--- config.mk ---
export PLATFORM = asap7
export DESIGN_NAME = cdc_event_queue
export DESIGN_NICKNAME = d
export VERILOG_FILES = /design/src/rtl/cdc_event_queue_pkg.sv /design/src/rtl/cdc_event_queue_sat.sv /design/src/rtl/cdc_event_queue.sv
export SDC_FILE = /design/constraint.sdc
export NUM_CORES = 1
export LEC_CHECK = 0
export BUFFER_PORTS_ARGS = -buffer_cell BUFx3_ASAP7_75t_R
export CORE_MARGIN = 1
export CORE_UTILIZATION = 60
export CORNER = TC
export CTS_CLUSTER_SIZE = 20
export DETAILED_ROUTE_END_ITERATION = 10
export HOLD_SLACK_MARGIN = 12.0
export PLACE_DENSITY = 0.94
export SETUP_SLACK_MARGIN = 40.0
export SYNTH_ARGS = -nofsm -noshare
export SYNTH_HDL_FRONTEND = slang
export SYNTH_HIERARCHICAL = 1
export SYNTH_MINIMUM_KEEP_SIZE = 0
export SYNTH_SLANG_ARGS = --single-unit
--- constraint.sdc ---
# times in ps, capacitances in fF
create_clock -name clk_i -period 720 [get_ports clk_i]
set_input_delay 0 -clock clk_i [delete_from_list [all_inputs] [get_ports clk_i]]
set_output_delay 0 -clock clk_i [all_outputs]
set_load 10 [all_outputs]
--- src/rtl/cdc_event_queue_pkg.sv ---
// Shared types and constants for the cdc_event_queue block.
package cdc_event_queue_pkg;

    typedef enum logic [1:0] {
        IDLE  = 2'd0,
        ISSUE = 2'd1,
        WAIT  = 2'd2
    } state_e;

    // WAIT exits after this many consecutive cycles with ready high.
    localparam int          WAIT_TIMEOUT = 4;
    localparam logic [1:0]  WAIT_LAST    = 2'(WAIT_TIMEOUT - 1);

endpackage

--- src/rtl/cdc_event_queue_sat.sv ---
// Saturating up/down counter: a simultaneous inc+dec at saturation is accepted,
// an inc with no dec at saturation is dropped and reported on drop_o.
module sat_counter #(
    parameter int W = 8
) (
    input  logic         clk_i,
    input  logic         rst_i,
    input  logic         inc_i,
    input  logic         dec_i,
    input  logic         clear_i,
    output logic [W-1:0] cnt_o,
    output logic         sat_o,
    output logic         drop_o
);

    logic [W-1:0] cnt_q, cnt_d;
    logic         accept;

    assign sat_o  = &cnt_q;
    assign accept = inc_i && (!sat_o || dec_i);
    assign drop_o = inc_i && !accept && !clear_i;
    assign cnt_o  = cnt_q;

    always_comb begin
        cnt_d = cnt_q;
        if (clear_i)
            cnt_d = '0;
        else if (accept && !dec_i)
            cnt_d = cnt_q + 1'b1;
        else if (dec_i && !accept && cnt_q != '0)
            cnt_d = cnt_q - 1'b1;
    end

    always_ff @(posedge clk_i or negedge rst_i) begin
        if (!rst_i) cnt_q <= '0;
        else        cnt_q <= cnt_d;
    end

endmodule

--- src/rtl/cdc_event_queue.sv ---
// Source-side event accumulator feeding a CDC event buffer; replays pending
// events as single-cycle requests. Optional drop counter: CDC_EVENT_QUEUE_DROPCNT_EN.
module cdc_event_queue
    import cdc_event_queue_pkg::*;
#(
    parameter int CNT_W = 8
) (
    input  logic             clk_i,
    input  logic             rst_i,
    input  logic             event_i,
    input  logic             clear_i,
    output logic             req_o,
    input  logic             ready_i,
    output logic [CNT_W-1:0] pending_o,
    output logic             overflow_o,
    output logic [CNT_W-1:0] dropCnt_o
);

    state_e     state_q, state_d;
    logic [1:0] run_q, run_d;
    logic       req_q, req_d;
    logic       ovf_q, ovf_d;
    logic       start;
    logic       pend_sat, pend_drop;

    assign start = (state_q == IDLE) && ready_i && (pending_o != '0) && !clear_i;

    sat_counter #(.W(CNT_W)) u_pending (
        .clk_i   (clk_i),
        .rst_i   (rst_i),
        .inc_i   (event_i),
        .dec_i   (start),
        .clear_i (clear_i),
        .cnt_o   (pending_o),
        .sat_o   (pend_sat),
        .drop_o  (pend_drop)
    );

    always_comb begin
        state_d = state_q;
        run_d   = run_q;
        req_d   = 1'b0;
        case (state_q)
            IDLE: if (start) begin
                state_d = ISSUE;
                req_d   = 1'b1;
            end
            ISSUE: begin
                state_d = WAIT;
                run_d   = '0;
            end
            // Leave on any low ready, or after a full run of high ready in
            // case the crossing's ready dip was too short for us to see.
            WAIT: begin
                if (!ready_i || run_q == WAIT_LAST) state_d = IDLE;
                else                                run_d   = run_q + 1'b1;
            end
            default: state_d = IDLE;
        endcase
        if (clear_i) begin
            state_d = IDLE;
            req_d   = 1'b0;
        end
    end

    assign ovf_d = clear_i ? 1'b0 : (ovf_q | pend_drop);

    always_ff @(posedge clk_i or negedge rst_i) begin
        if (!rst_i) begin
            state_q <= IDLE;
            run_q   <= '0;
            req_q   <= 1'b0;
            ovf_q   <= 1'b0;
        end else begin
            state_q <= state_d;
            run_q   <= run_d;
            req_q   <= req_d;
            ovf_q   <= ovf_d;
        end
    end

    assign req_o      = req_q;
    assign overflow_o = ovf_q;

`ifdef CDC_EVENT_QUEUE_DROPCNT_EN
    logic drop_sat, drop_drop;

    sat_counter #(.W(CNT_W)) u_dropcnt (
        .clk_i   (clk_i),
        .rst_i   (rst_i),
        .inc_i   (pend_drop),
        .dec_i   (1'b0),
        .clear_i (clear_i),
        .cnt_o   (dropCnt_o),
        .sat_o   (drop_sat),
        .drop_o  (drop_drop)
    );

    logic unused_ok;
    assign unused_ok = &{1'b0, pend_sat, drop_sat, drop_drop};
`else
    assign dropCnt_o = '0;

    logic unused_ok;
    assign unused_ok = &{1'b0, pend_sat};
`endif

endmodule
Yosys cells after proc, flatten, opt, wreduce, memory -nomap -nowiden --
Cells that the tools add are included.
Operators by class: add/subtract/negate cells 3, eq/ne operators 6, mux-type cells 13, bitwise logic cells 1, reduce and logical (&&, ||, !) cells 23
Operator list (number):
- $mux 8 | 3
- $logic_and 1x1->1 | 9
- $add 8x1->8 const B | 1
- $mux 2 | 4
- $reduce_and 8->1 | 1
- $reduce_bool 8->1 | 1
- $sub 8x1->8 const B | 1
- $pmux 2 s3 | 1
- $logic_not 1->1 | 5
- $eq 2x2->1 const B | 2
- $mux 1 | 4
- $pmux 2 s2 | 1
- $reduce_and 2->1 | 2
- $ne 3x2->1 const B | 1
- $ne 3x3->1 const B | 1
- $reduce_bool 3->1 | 1
- $add 2x1->2 const B | 1
- $eq 2x1->1 const B | 1
- $logic_not 2->1 | 1
- $logic_or 1x1->1 | 2
- $ne 2x2->1 const B | 1
- $reduce_bool 2->1 | 1
- $or 1x1->1 | 1
Word-level totals: flip-flop bits (word level) 14, output and inout port bits 18, logic and storage cells 51

Longest topological paths before layout --
Gate-level depths: netlist of the first run.
word-level depth 12, mapped depth 10

Modules after synthesis --
Netlist of the first run, hierarchy kept.
Modules (own cells, without submodules):
- sat_counter | times used 1, cells each 90, area an instance 11.183 um2, seq. area each 3.033 um2
- cdc_event_queue | times used 1, cells each 38, area an instance 4.797 um2, seq. area each 2.274 um2

Worst setup path after synthesis of the first run --
Ideal clock, no wire load.
path type register to register, start reg u_pending.cnt_q[0] (netlist: u_pending/cnt_o[0]), end reg u_pending.cnt_q[7] (netlist: u_pending/cnt_o[7]), setup time 23.9 ps, arrival time 415.0 ps, required time 696.1 ps, slack 281.1 ps, stages on the path, launching flop included 11, path buffers 2, period minus slack after synthesis 438.9 ps, cell sequence DFFASRHQNx1 -> BUFx2 -> INVx1 -> OR5x1 -> AND4x2 -> INVx1 -> OA211x2 -> BUFx6f -> NOR2x1 -> AO211x2 -> AO33x2
Between the ends: longest elaborated chain between the ends 9
RTL lines:
- start, declared | RTL line cdc_event_queue_sat.sv:16 | logic [W-1:0] cnt_q, cnt_d;
- start signal, assigned | RTL line cdc_event_queue_sat.sv:36 | else cnt_q <= cnt_d;
- parallel branches: the longest is 9 deep, another holds $sub 8x1->8
Parallel ways; which one is timed is not known. The select of a mux whose other input is x is not followed. A chain may end at the register's enable or synchronous reset.

Worst setup path in the final report of the first run --
start reg u_pending.cnt_q[4] (netlist: u_pending/cnt_o[4]), end reg u_pending.cnt_q[5] (netlist: u_pending/cnt_o[5])
Same word-level chain as after synthesis.

==> results of run 1 <==
-- metal layers --
layer	track usage	wire, um
M7	0	0
M6	0	0
M5	0.0304	11
M4	0.0273	44
M3	0.175	169
M2	0.174	105
-- flip-flops by register name, indices dropped and copies added, names as in the netlist --
| name | flops |
|---|---|
| run_q | 2 |
| state_q | 2 |
| overflow_o | 1 |
| req_o | 1 |
| u_pending/cnt_o | 8 |
-- tightest hold or removal path: stages --
cell and delay [ps]:
BUFx2 15, BUFx3 22, AND4x1 17, OA21x2 22
-- power groups by stage --
stage | combinational, mW | sequential, mW | clock (mW)
6_report | 0.0664 | 0.0311 | 0.0168
5_1_grt | 0.0685 | 0.0316 | 0.0177
4_1_cts | 0.0659 | 0.0310 | 0.0167
3_5_place_dp | 0.0647 | 0.0316 | 0
3_3_place_gp | 0.0638 | 0.0312 | 0
2_1_floorplan | 0.0625 | 0.0268 | 0
-- through the flow --
stage / cell area (um^2) / utilization
5_1_grt: 19.1 / 0.764
2_1_floorplan: 16.8 / -
4_1_cts: 19.1 / 0.764
3_3_place_gp: 17.9 / 0.716
3_5_place_dp: 17.9 / 0.716
6_report: 19.1 / 0.764
-- cells in the mapped netlist (3+ instances only) --
| master | instances |
|---|---|
| OAI21x1 | 5 |
| OR2x2 | 4 |
| NAND2x1 | 4 |
| DFFASRHQNx1 | 14 |
| OR3x1 | 6 |
| AND4x1 | 5 |
| OR4x1 | 4 |
| NOR2x1 | 5 |
| BUFx2 | 10 |
| AOI21x1 | 3 |
| OA21x2 | 3 |
| AND2x2 | 7 |
| OA211x2 | 3 |
| AND3x1 | 5 |
| INVx1 | 20 |
-- worst max-delay path by stage --
stage / start / to / slack [ps] / cells past startpoint
3_5_place_dp: u_pending/cnt_o[0]$_DFFE_PN0P_ / u_pending/cnt_o[7]$_DFFE_PN0P_ / 295 / 8
5_1_grt: u_pending/cnt_o[4]$_DFFE_PN0P_ / u_pending/cnt_o[5]$_DFFE_PN0P_ / 263 / 10
3_3_place_gp: u_pending/cnt_o[0]$_DFFE_PN0P_ / u_pending/cnt_o[7]$_DFFE_PN0P_ / 305 / 8
4_1_cts: u_pending/cnt_o[4]$_DFFE_PN0P_ / u_pending/cnt_o[5]$_DFFE_PN0P_ / 281 / 10
6_report: u_pending/cnt_o[4]$_DFFE_PN0P_ / u_pending/cnt_o[5]$_DFFE_PN0P_ / 274 / 10
2_1_floorplan: u_pending/cnt_o[0]$_DFFE_PN0P_ / u_pending/cnt_o[7]$_DFFE_PN0P_ / 281 / 10
-- cells by family after synthesis --
logic type	share of synthesized area
AO/OA/AOI/OAI	0.203
XOR/XNOR	0.0201
buffers and inverters	0.131
flip-flops	0.332
other	0.00821
AND/OR/NAND/NOR	0.305
-- repair_timing --
action | 4_1_cts | 5_1_grt
hold buffers | 11 | 0
setup endpoints to repair | 0 | 0
endpoints found under the hold margin | 28 | 0
gates resized for setup | 0 | 0
-- final cells by class --
cell class | instances | area, um^2
clock buffer | 4 | 0.394
timing repair buffer | 25 | 2.03
sequential | 14 | 5.31
tap | 36 | 1.05
tie | 22 | 0.962
multi-input combinational | 77 | 8.44
fill | 135 | 5.88
inverter | 20 | 0.875
==> impl_metrics.env, run 1 <==
export IMPL_final_common_cell="INVx1"
export IMPL_reg2reg_to="u_pending/cnt_o[5]$_DFFE_PN0P_"
export IMPL_vias=1347
export IMPL_async_flop_share=1.00
export IMPL_dp_slack_ps=295
export IMPL_die_area_um2=51.3
export IMPL_cts_root_buf="BUFx2"
export IMPL_swShare=0.484
export IMPL_fmax_mhz=2240
export IMPL_syn_inst=128
export IMPL_synthToLayoutAreaGrowth_pct=19.2
export IMPL_final_cells=198
export IMPL_grt_pass1_vias=1231
export IMPL_cp_slowest_cell="DFFASRHQNx1"
export IMPL_yosys_area_top_type="DFFASRHQNx1"
export IMPL_clk_pin_slew_ps=28
export IMPL_die_w_um=7.16
export IMPL_reg2reg_depth=10
export IMPL_avgSynthCellArea_um2=0.125
export IMPL_switching_power_mw=0.0553
export IMPL_post_route_drc_count=0
export IMPL_comb_power_share=0.581
export IMPL_dp_final_hpwl_um=238
export IMPL_yosysSeqAreaShare=0.332
export IMPL_fin_crit_sh=0.620
export IMPL_grt_usage=0.0837
export IMPL_yosys_most_used_dff="DFFASRHQNx1"
export IMPL_yosysWarnings=33
export IMPL_finalSetupViolCount=0
export IMPL_synth_area_um2=16.0
export IMPL_status="completed"
export IMPL_initial_core_util=0.641
export IMPL_hold_violations=0
export IMPL_io_buffers=14
export IMPL_hold_class="input port to register"
export IMPL_cts_setup_buffers=0
export IMPL_startpoint_type="register"
export IMPL_drive_gt1_frac=0.364
export IMPL_antennaDiodeCount=0
export IMPL_power_density_nw_per_um2=6000
export IMPL_io_pins=23
export IMPL_dr_pass1_iters=4
export IMPL_p_clk_frac=0.147
export IMPL_slew_violations=0
export IMPL_seqPwrFrac=0.272
export IMPL_p_leak_nw=13.8
export IMPL_hold_end="overflow_o$_DFF_PN0_"
export IMPL_crit_top_cell="INVx1"
export IMPL_tightest_slew_ps=95.2
export IMPL_yosys_top_cells_area="DFFASRHQNx1 (33%), INVx1 (5.5%), BUFx2 (4.6%)"
export IMPL_numCtsBuffers=3
export IMPL_critPathCaptureType="register"
export IMPL_skew_ps=3.40
export IMPL_holdPathStages=4
export IMPL_max_vdd_ir_drop_uv=2680
export IMPL_place_congestion=0.508
export IMPL_cts_buffer_depth=2
export IMPL_rr_startpoint="u_pending/cnt_o[4]$_DFFE_PN0P_"
export IMPL_grt_start_max_net_pins=15
export IMPL_cap_viol_max_count=0
export IMPL_dp_cells=183
export IMPL_grt_pass1_wl_um=539
export IMPL_rrSetupSlack_ps=274
export IMPL_routed_wirelength_um=330
export IMPL_via_per_inst=6.80
export IMPL_timing_hold_ws_ps=15.9
export IMPL_crit_chain="INVx1 > OR4x1 > OR5x1 > AND4x2 > INVx1 > AOI211x1 > OA211x2 > OR3x1 > AOI21x1 > BUFx2"
export IMPL_row_count=18
export IMPL_clock_sinks=14
export IMPL_finalSetupTns_ps=0
export IMPL_coreArea_um2=24.9
export IMPL_setup_ws_ps=274
export IMPL_rsz0062_at_grt="false"
export IMPL_max_stage_delay_ps=85
export IMPL_wl_per_cell_um=1.67
export IMPL_crit_buf_inv=3
export IMPL_hold_start="event_i"
export IMPL_drtIter0Drc=44
export IMPL_synth_seq_cells=14
export IMPL_cp_max_fo=7
export IMPL_antenna_left=0
export IMPL_arrival_ps=477
export IMPL_slew_headroom=0.702
export IMPL_power_mw=0.114
export IMPL_worstSetupPathType="register to register"
export IMPL_htreeDepth=1
export IMPL_layout_common_cells="INVx1 (20), BUFx2 (14), BUFx3 (14), DFFASRHQNx1 (14), TIEHIx1 (14)"
export IMPL_grt_ovfl_total=0
export IMPL_crit_required_ps=751
export IMPL_die_y_um=7.16
export IMPL_yosysTopAreaCellShare=0.332
export IMPL_internal_power_mw=0.0590
export IMPL_ys_types=38
export IMPL_critical_path_top_delay_family="simple AND/OR/NAND/NOR gates"
export IMPL_period_needed_ps=446
export IMPL_finalNetCount=168
export IMPL_clock_latency_ps=43
export IMPL_cts_tree="done"
Note: power is estimated with default switching activity, not from simulation.
==> run 2, diff against run 1 <==
Settings changed: CORE_UTILIZATION 60 to 50, PLACE_DENSITY 0.94 to 0.85.
Clock period 720 ps to 360 ps, I/O delays scaled along.
==> run 2 against run 1 <==
Global-route usage is 0.35 points higher. Die area is 14% higher. Core utilization is 6.0 points lower. Final cell count is 12% higher.
==> impl_metrics.env, run 2 (same netlist as run 1, synthesis figures left out) <==
export IMPL_grt_pass1_wl_um=642
export IMPL_skew_ps=2.50
export IMPL_max_vdd_ir_drop_uv=7420
export IMPL_power_mw=0.248
export IMPL_max_stage_delay_ps=71
export IMPL_final_common_cell="BUFx3"
export IMPL_wl_m4_um=56
export IMPL_cp_slowest_cell="DFFASRHQNx1"
export IMPL_die_area_um2=58.6
export IMPL_finalNetCount=188
export IMPL_clock_latency_ps=42
export IMPL_io_buffers=14
export IMPL_status="completed"
export IMPL_die_w_um=7.65
export IMPL_cts_root_buf="BUFx2"
export IMPL_dr_pass1_iters=2
export IMPL_wl_per_cell_um=1.92
export IMPL_htreeDepth=1
export IMPL_finalSetupViolCount=0
export IMPL_reg2reg_depth=10
export IMPL_grt_usage=0.0872
export IMPL_drive_gt1_frac=0.497
export IMPL_io_pins=23
export IMPL_grt_pass1_vias=1384
export IMPL_critPathCaptureType="register"
export IMPL_cts_tree="done"
export IMPL_setup_ws_ps=20.6
export IMPL_cap_viol_max_count=0
export IMPL_period_needed_ps=339
export IMPL_crit_chain="INVx3 > OR4x1 > OR5x1 > AND4x2 > INVx3 > AOI211x1 > BUFx6f > AO22x2 > XNOR2x2 > AND2x2"
export IMPL_power_density_nw_per_um2=11600
export IMPL_largest_register_ffs=8
export IMPL_wl_m3_um=226
export IMPL_cts_buffer_depth=2
export IMPL_slew_violations=0
export IMPL_wl_m2_um=120
export IMPL_highest_layer="M5"
export IMPL_via_per_inst=6.67
export IMPL_antenna_left=0
export IMPL_startpoint_type="register"
export IMPL_hold_violations=0
export IMPL_crit_required_ps=386
export IMPL_dp_final_hpwl_um=271
export IMPL_synthToLayoutAreaGrowth_pct=33.6
export IMPL_grt_ovfl_total=0
export IMPL_tightest_slew_ps=63.4
export IMPL_hold_class="input port to async pin"
export IMPL_fin_util=0.704
export IMPL_coreArea_um2=30.3
export IMPL_slew_headroom=0.802
export IMPL_final_cells=221
export IMPL_cp_max_fo=5
export IMPL_initial_core_util=0.527
export IMPL_row_count=20
export IMPL_crit_top_cell="INVx3"
export IMPL_drtIter0Drc=46
export IMPL_routed_wirelength_um=425
export IMPL_fin_crit_sh=0.943
export IMPL_finalSetupTns_ps=0
export IMPL_clock_sinks=14
export IMPL_p_leak_nw=17.8
export IMPL_fmax_mhz=2950
export IMPL_die_y_um=7.65
export IMPL_clk_pin_slew_ps=25
export IMPL_worstSetupPathType="register to register"
export IMPL_dp_slack_ps=0.557
export IMPL_dp_cells=198
export IMPL_layout_common_cells="BUFx3 (31), BUFx2 (14), DFFASRHQNx1 (14), TIEHIx1 (14), INVx1 (11)"
export IMPL_grt_start_max_net_pins=15
export IMPL_vias=1474
export IMPL_rsz0062_at_grt="true"
export IMPL_numCtsBuffers=3
export IMPL_post_route_drc_count=0
export IMPL_place_congestion=0.502
export IMPL_antennaDiodeCount=0
export IMPL_arrival_ps=366
## run 2: cell type report
| cell class | count | area [um^2] |
|---|---|---|
| sequential | 14 | 5.31 |
| timing repair buffer | 44 | 3.81 |
| clock buffer | 3 | 0.219 |
| tie | 22 | 0.962 |
| fill | 150 | 8.98 |
| tap | 40 | 1.17 |
| multi-input combinational | 78 | 8.81 |
| inverter | 20 | 1.08 |
## run 2: worst paths after layout
| path | start | to | slack (ps) |
|---|---|---|---|
| max in group asynchronous | rst_i | u_pending/cnt_o[2]$_DFFE_PN0P_ | 319 |
| max | u_pending/cnt_o[5]$_DFFE_PN0P_ | u_pending/cnt_o[2]$_DFFE_PN0P_ | 21 |
| min in group clk_i | event_i | overflow_o$_DFF_PN0_ | 21 |
| min | rst_i | run_q[0]$_DFFE_PN0P_ | 19 |
| min reg2reg | run_q[1]$_DFFE_PN0P_ | run_q[1]$_DFFE_PN0P_ | 60 |
| max reg2reg | u_pending/cnt_o[5]$_DFFE_PN0P_ | u_pending/cnt_o[2]$_DFFE_PN0P_ | 21 |
## run 2: critical path: cells and delay by family (launching register included)
family	cells	cell delay, ps
AND/OR/NAND/NOR	4	126
flip-flops	1	71
buffers and inverters	3	52
AO/OA/AOI/OAI	2	44
XOR/XNOR	1	28
## run 2: routing by layer
metal,global-route usage,up-vias
M7,0,-
M6,0,0
M5,0.0397,0
M4,0.0184,29
M3,0.197,143
M2,0.166,779
M1,-,523
## run 2: report_power, final
group	total [mW]	switching, mW	internal, mW
sequential	0.0529	0.00810	0.0448
combinational	0.173	0.0987	0.0738
clock	0.0229	0.0143	0.00866
total	0.248	0.121	0.127
## run 2: timing repair
item	4_1_cts	5_1_grt
gates cloned	1	0
hold buffers	10	1
resized for setup	2	1
pin swaps	9	2
setup buffers	7	1
endpoints found under the hold margin	27	1
setup endpoints to repair	8	8
## run 2: stage by stage
stage	instance area, um^2	hold slack (ps)
after floorplan	17.0	-21.2
after detailed placement	19.1	1.76
after CTS	21.0	14.2
final	21.3	19.2
after global placement	19.1	1.33
after global routing	21.3	19.9
==> run 3, diff against run 2 <==
Settings changed: REMOVE_ABC_BUFFERS set to 1.
==> run 3 against run 2 <==
Core utilization is 0.77 points lower. Fmax is 1.6% lower. Combinational power barely moved. Flip-flop and latch count unchanged. Worst setup slack got worse by 5.6 ps. Clock power barely moved. First-iteration DRC count is 67% lower. Critical path type unchanged. Largest cell class unchanged.
==> impl_metrics.env, run 3 (same netlist as run 1, synthesis figures left out) <==
export IMPL_cap_viol_max_count=0
export IMPL_io_pins=23
export IMPL_multi_input_area_um2=8.62
export IMPL_layout_common_cells="BUFx3 (35), INVx1 (19), DFFASRHQNx1 (14), TIEHIx1 (14), BUFx2 (13)"
export IMPL_rrSetupSlack_ps=15
export IMPL_grt_ovfl_total=0
export IMPL_tightest_slew_ps=72.9
export IMPL_finalSetupViolCount=0
export IMPL_dr_pass1_iters=2
export IMPL_arrival_ps=373
export IMPL_htreeDepth=1
export IMPL_place_congestion=0.510
export IMPL_grt_start_max_net_pins=15
export IMPL_grt_pass1_vias=1318
export IMPL_fin_crit_sh=0.959
export IMPL_antenna_left=0
export IMPL_clock_latency_ps=42
export IMPL_crit_required_ps=388
export IMPL_slew_violations=0
export IMPL_cts_tree="done"
export IMPL_power_density_nw_per_um2=11500
export IMPL_largest_register_ffs=8
export IMPL_period_needed_ps=345
export IMPL_numCtsBuffers=3
export IMPL_cts_root_buf="BUFx2"
export IMPL_fmax_mhz=2900
export IMPL_p_leak_nw=17.3
export IMPL_regArea_um2=5.31
export IMPL_startpoint_type="register"
export IMPL_grt_pass1_wl_um=589
export IMPL_final_common_cell="BUFx3"
export IMPL_via_per_inst=6.21
export IMPL_routed_wirelength_um=360
export IMPL_slew_headroom=0.772
export IMPL_worstSetupPathType="register to register"
export IMPL_status="completed"
export IMPL_dp_final_hpwl_um=268
export IMPL_row_count=20
export IMPL_hold_class="input port to register"
export IMPL_dp_cells=201
export IMPL_drtIter0Drc=15
export IMPL_final_cells=223
export IMPL_cts_buffer_depth=2
export IMPL_drive_gt1_frac=0.448
export IMPL_hold_violations=0
export IMPL_power_mw=0.244
export IMPL_rsz0062_at_grt="true"
export IMPL_fin_util=0.696
export IMPL_critPathCaptureType="register"
export IMPL_clock_sinks=14
export IMPL_clk_pin_slew_ps=25
export IMPL_wl_per_cell_um=1.61
export IMPL_post_route_drc_count=0
export IMPL_max_vdd_ir_drop_uv=7430
export IMPL_io_buffers=14
export IMPL_fill_cells=160
export IMPL_grt_usage=0.0783
export IMPL_vias=1385
export IMPL_cp_max_fo=7
export IMPL_die_w_um=7.65
export IMPL_die_area_um2=58.6
export IMPL_finalNetCount=190
export IMPL_antennaDiodeCount=0
export IMPL_coreArea_um2=30.3
export IMPL_initial_core_util=0.527
export IMPL_skew_ps=3.63
export IMPL_synthToLayoutAreaGrowth_pct=32.1
export IMPL_die_y_um=7.65
## run 3: where the power goes
part           switching, mW  total, mW  internal, mW
combinational         0.0955      0.170        0.0748
clock                 0.0140     0.0226       0.00865
sequential           0.00605     0.0508        0.0448
total                  0.115      0.244         0.128
## run 3: worst paths after layout
kind	start	end	cells after the start
worst min-delay path	ready_i	state_q[0]$_DFFE_PN0P_	4
max in group asynchronous	rst_i	run_q[1]$_DFFE_PN0P_	5
worst max register to register	u_pending/cnt_o[5]$_DFFE_PN0P_	u_pending/cnt_o[5]$_DFFE_PN0P_	9
worst max-delay path	u_pending/cnt_o[5]$_DFFE_PN0P_	u_pending/cnt_o[5]$_DFFE_PN0P_	9
min in group asynchronous	rst_i	state_q[0]$_DFFE_PN0P_	5
worst min register to register	run_q[1]$_DFFE_PN0P_	run_q[1]$_DFFE_PN0P_	1
## run 3: what timing repair did
action                                  4_1_cts  5_1_grt
gates resized for setup                       4        0
pin swaps                                    10        6
hold endpoints to repair                     27        0
endpoints found under the setup margin        8        8
hold buffers                                 10        0
gates cloned                                  1        0
setup buffers                                 5        3
## run 3: area by class of cell
cell class,count,share of cell area
clock buffers,3,0.0104
tie cells,22,0.0456
multi-input cells,78,0.408
flip-flops and latches,14,0.251
inverters,20,0.0428
well taps,40,0.0552
repair buffers,46,0.186
## run 3: per-stage QoR
stage          area [um^2]  TNS [ps]  setup slack, ps  hold slack (ps)
3_5_place_dp          19.2     -5.95            -5.95             1.48
2_1_floorplan         15.6      -594            -83.6            -21.2
6_report              21.1         0             14.9             13.3
5_1_grt               21.1         0             10.8             12.9
4_1_cts               20.8         0             21.8             12.3
3_3_place_gp          19.2         0             5.60             1.20
## run 3: metal layers
metal | vias up | wire [um] | global-route usage
M2 | 749 | 117 | 0.158
M1 | 527 | - | -
M3 | 94 | 196 | 0.176
M6 | 0 | 0 | 0
M7 | - | 0 | 0
M5 | 0 | 13 | 0.0245
M4 | 15 | 33 | 0.0191
## run 3: worst max-delay path, stage by stage (launching register included)
cell and delay (ps):
DFFASRHQNx1 64, INVx1 14, OR4x1 39, OR5x1 43, AND4x2 26, INVx3 12
AOI211x1 25, OA211x2 62, OR3x1 31, AOI21x1 13
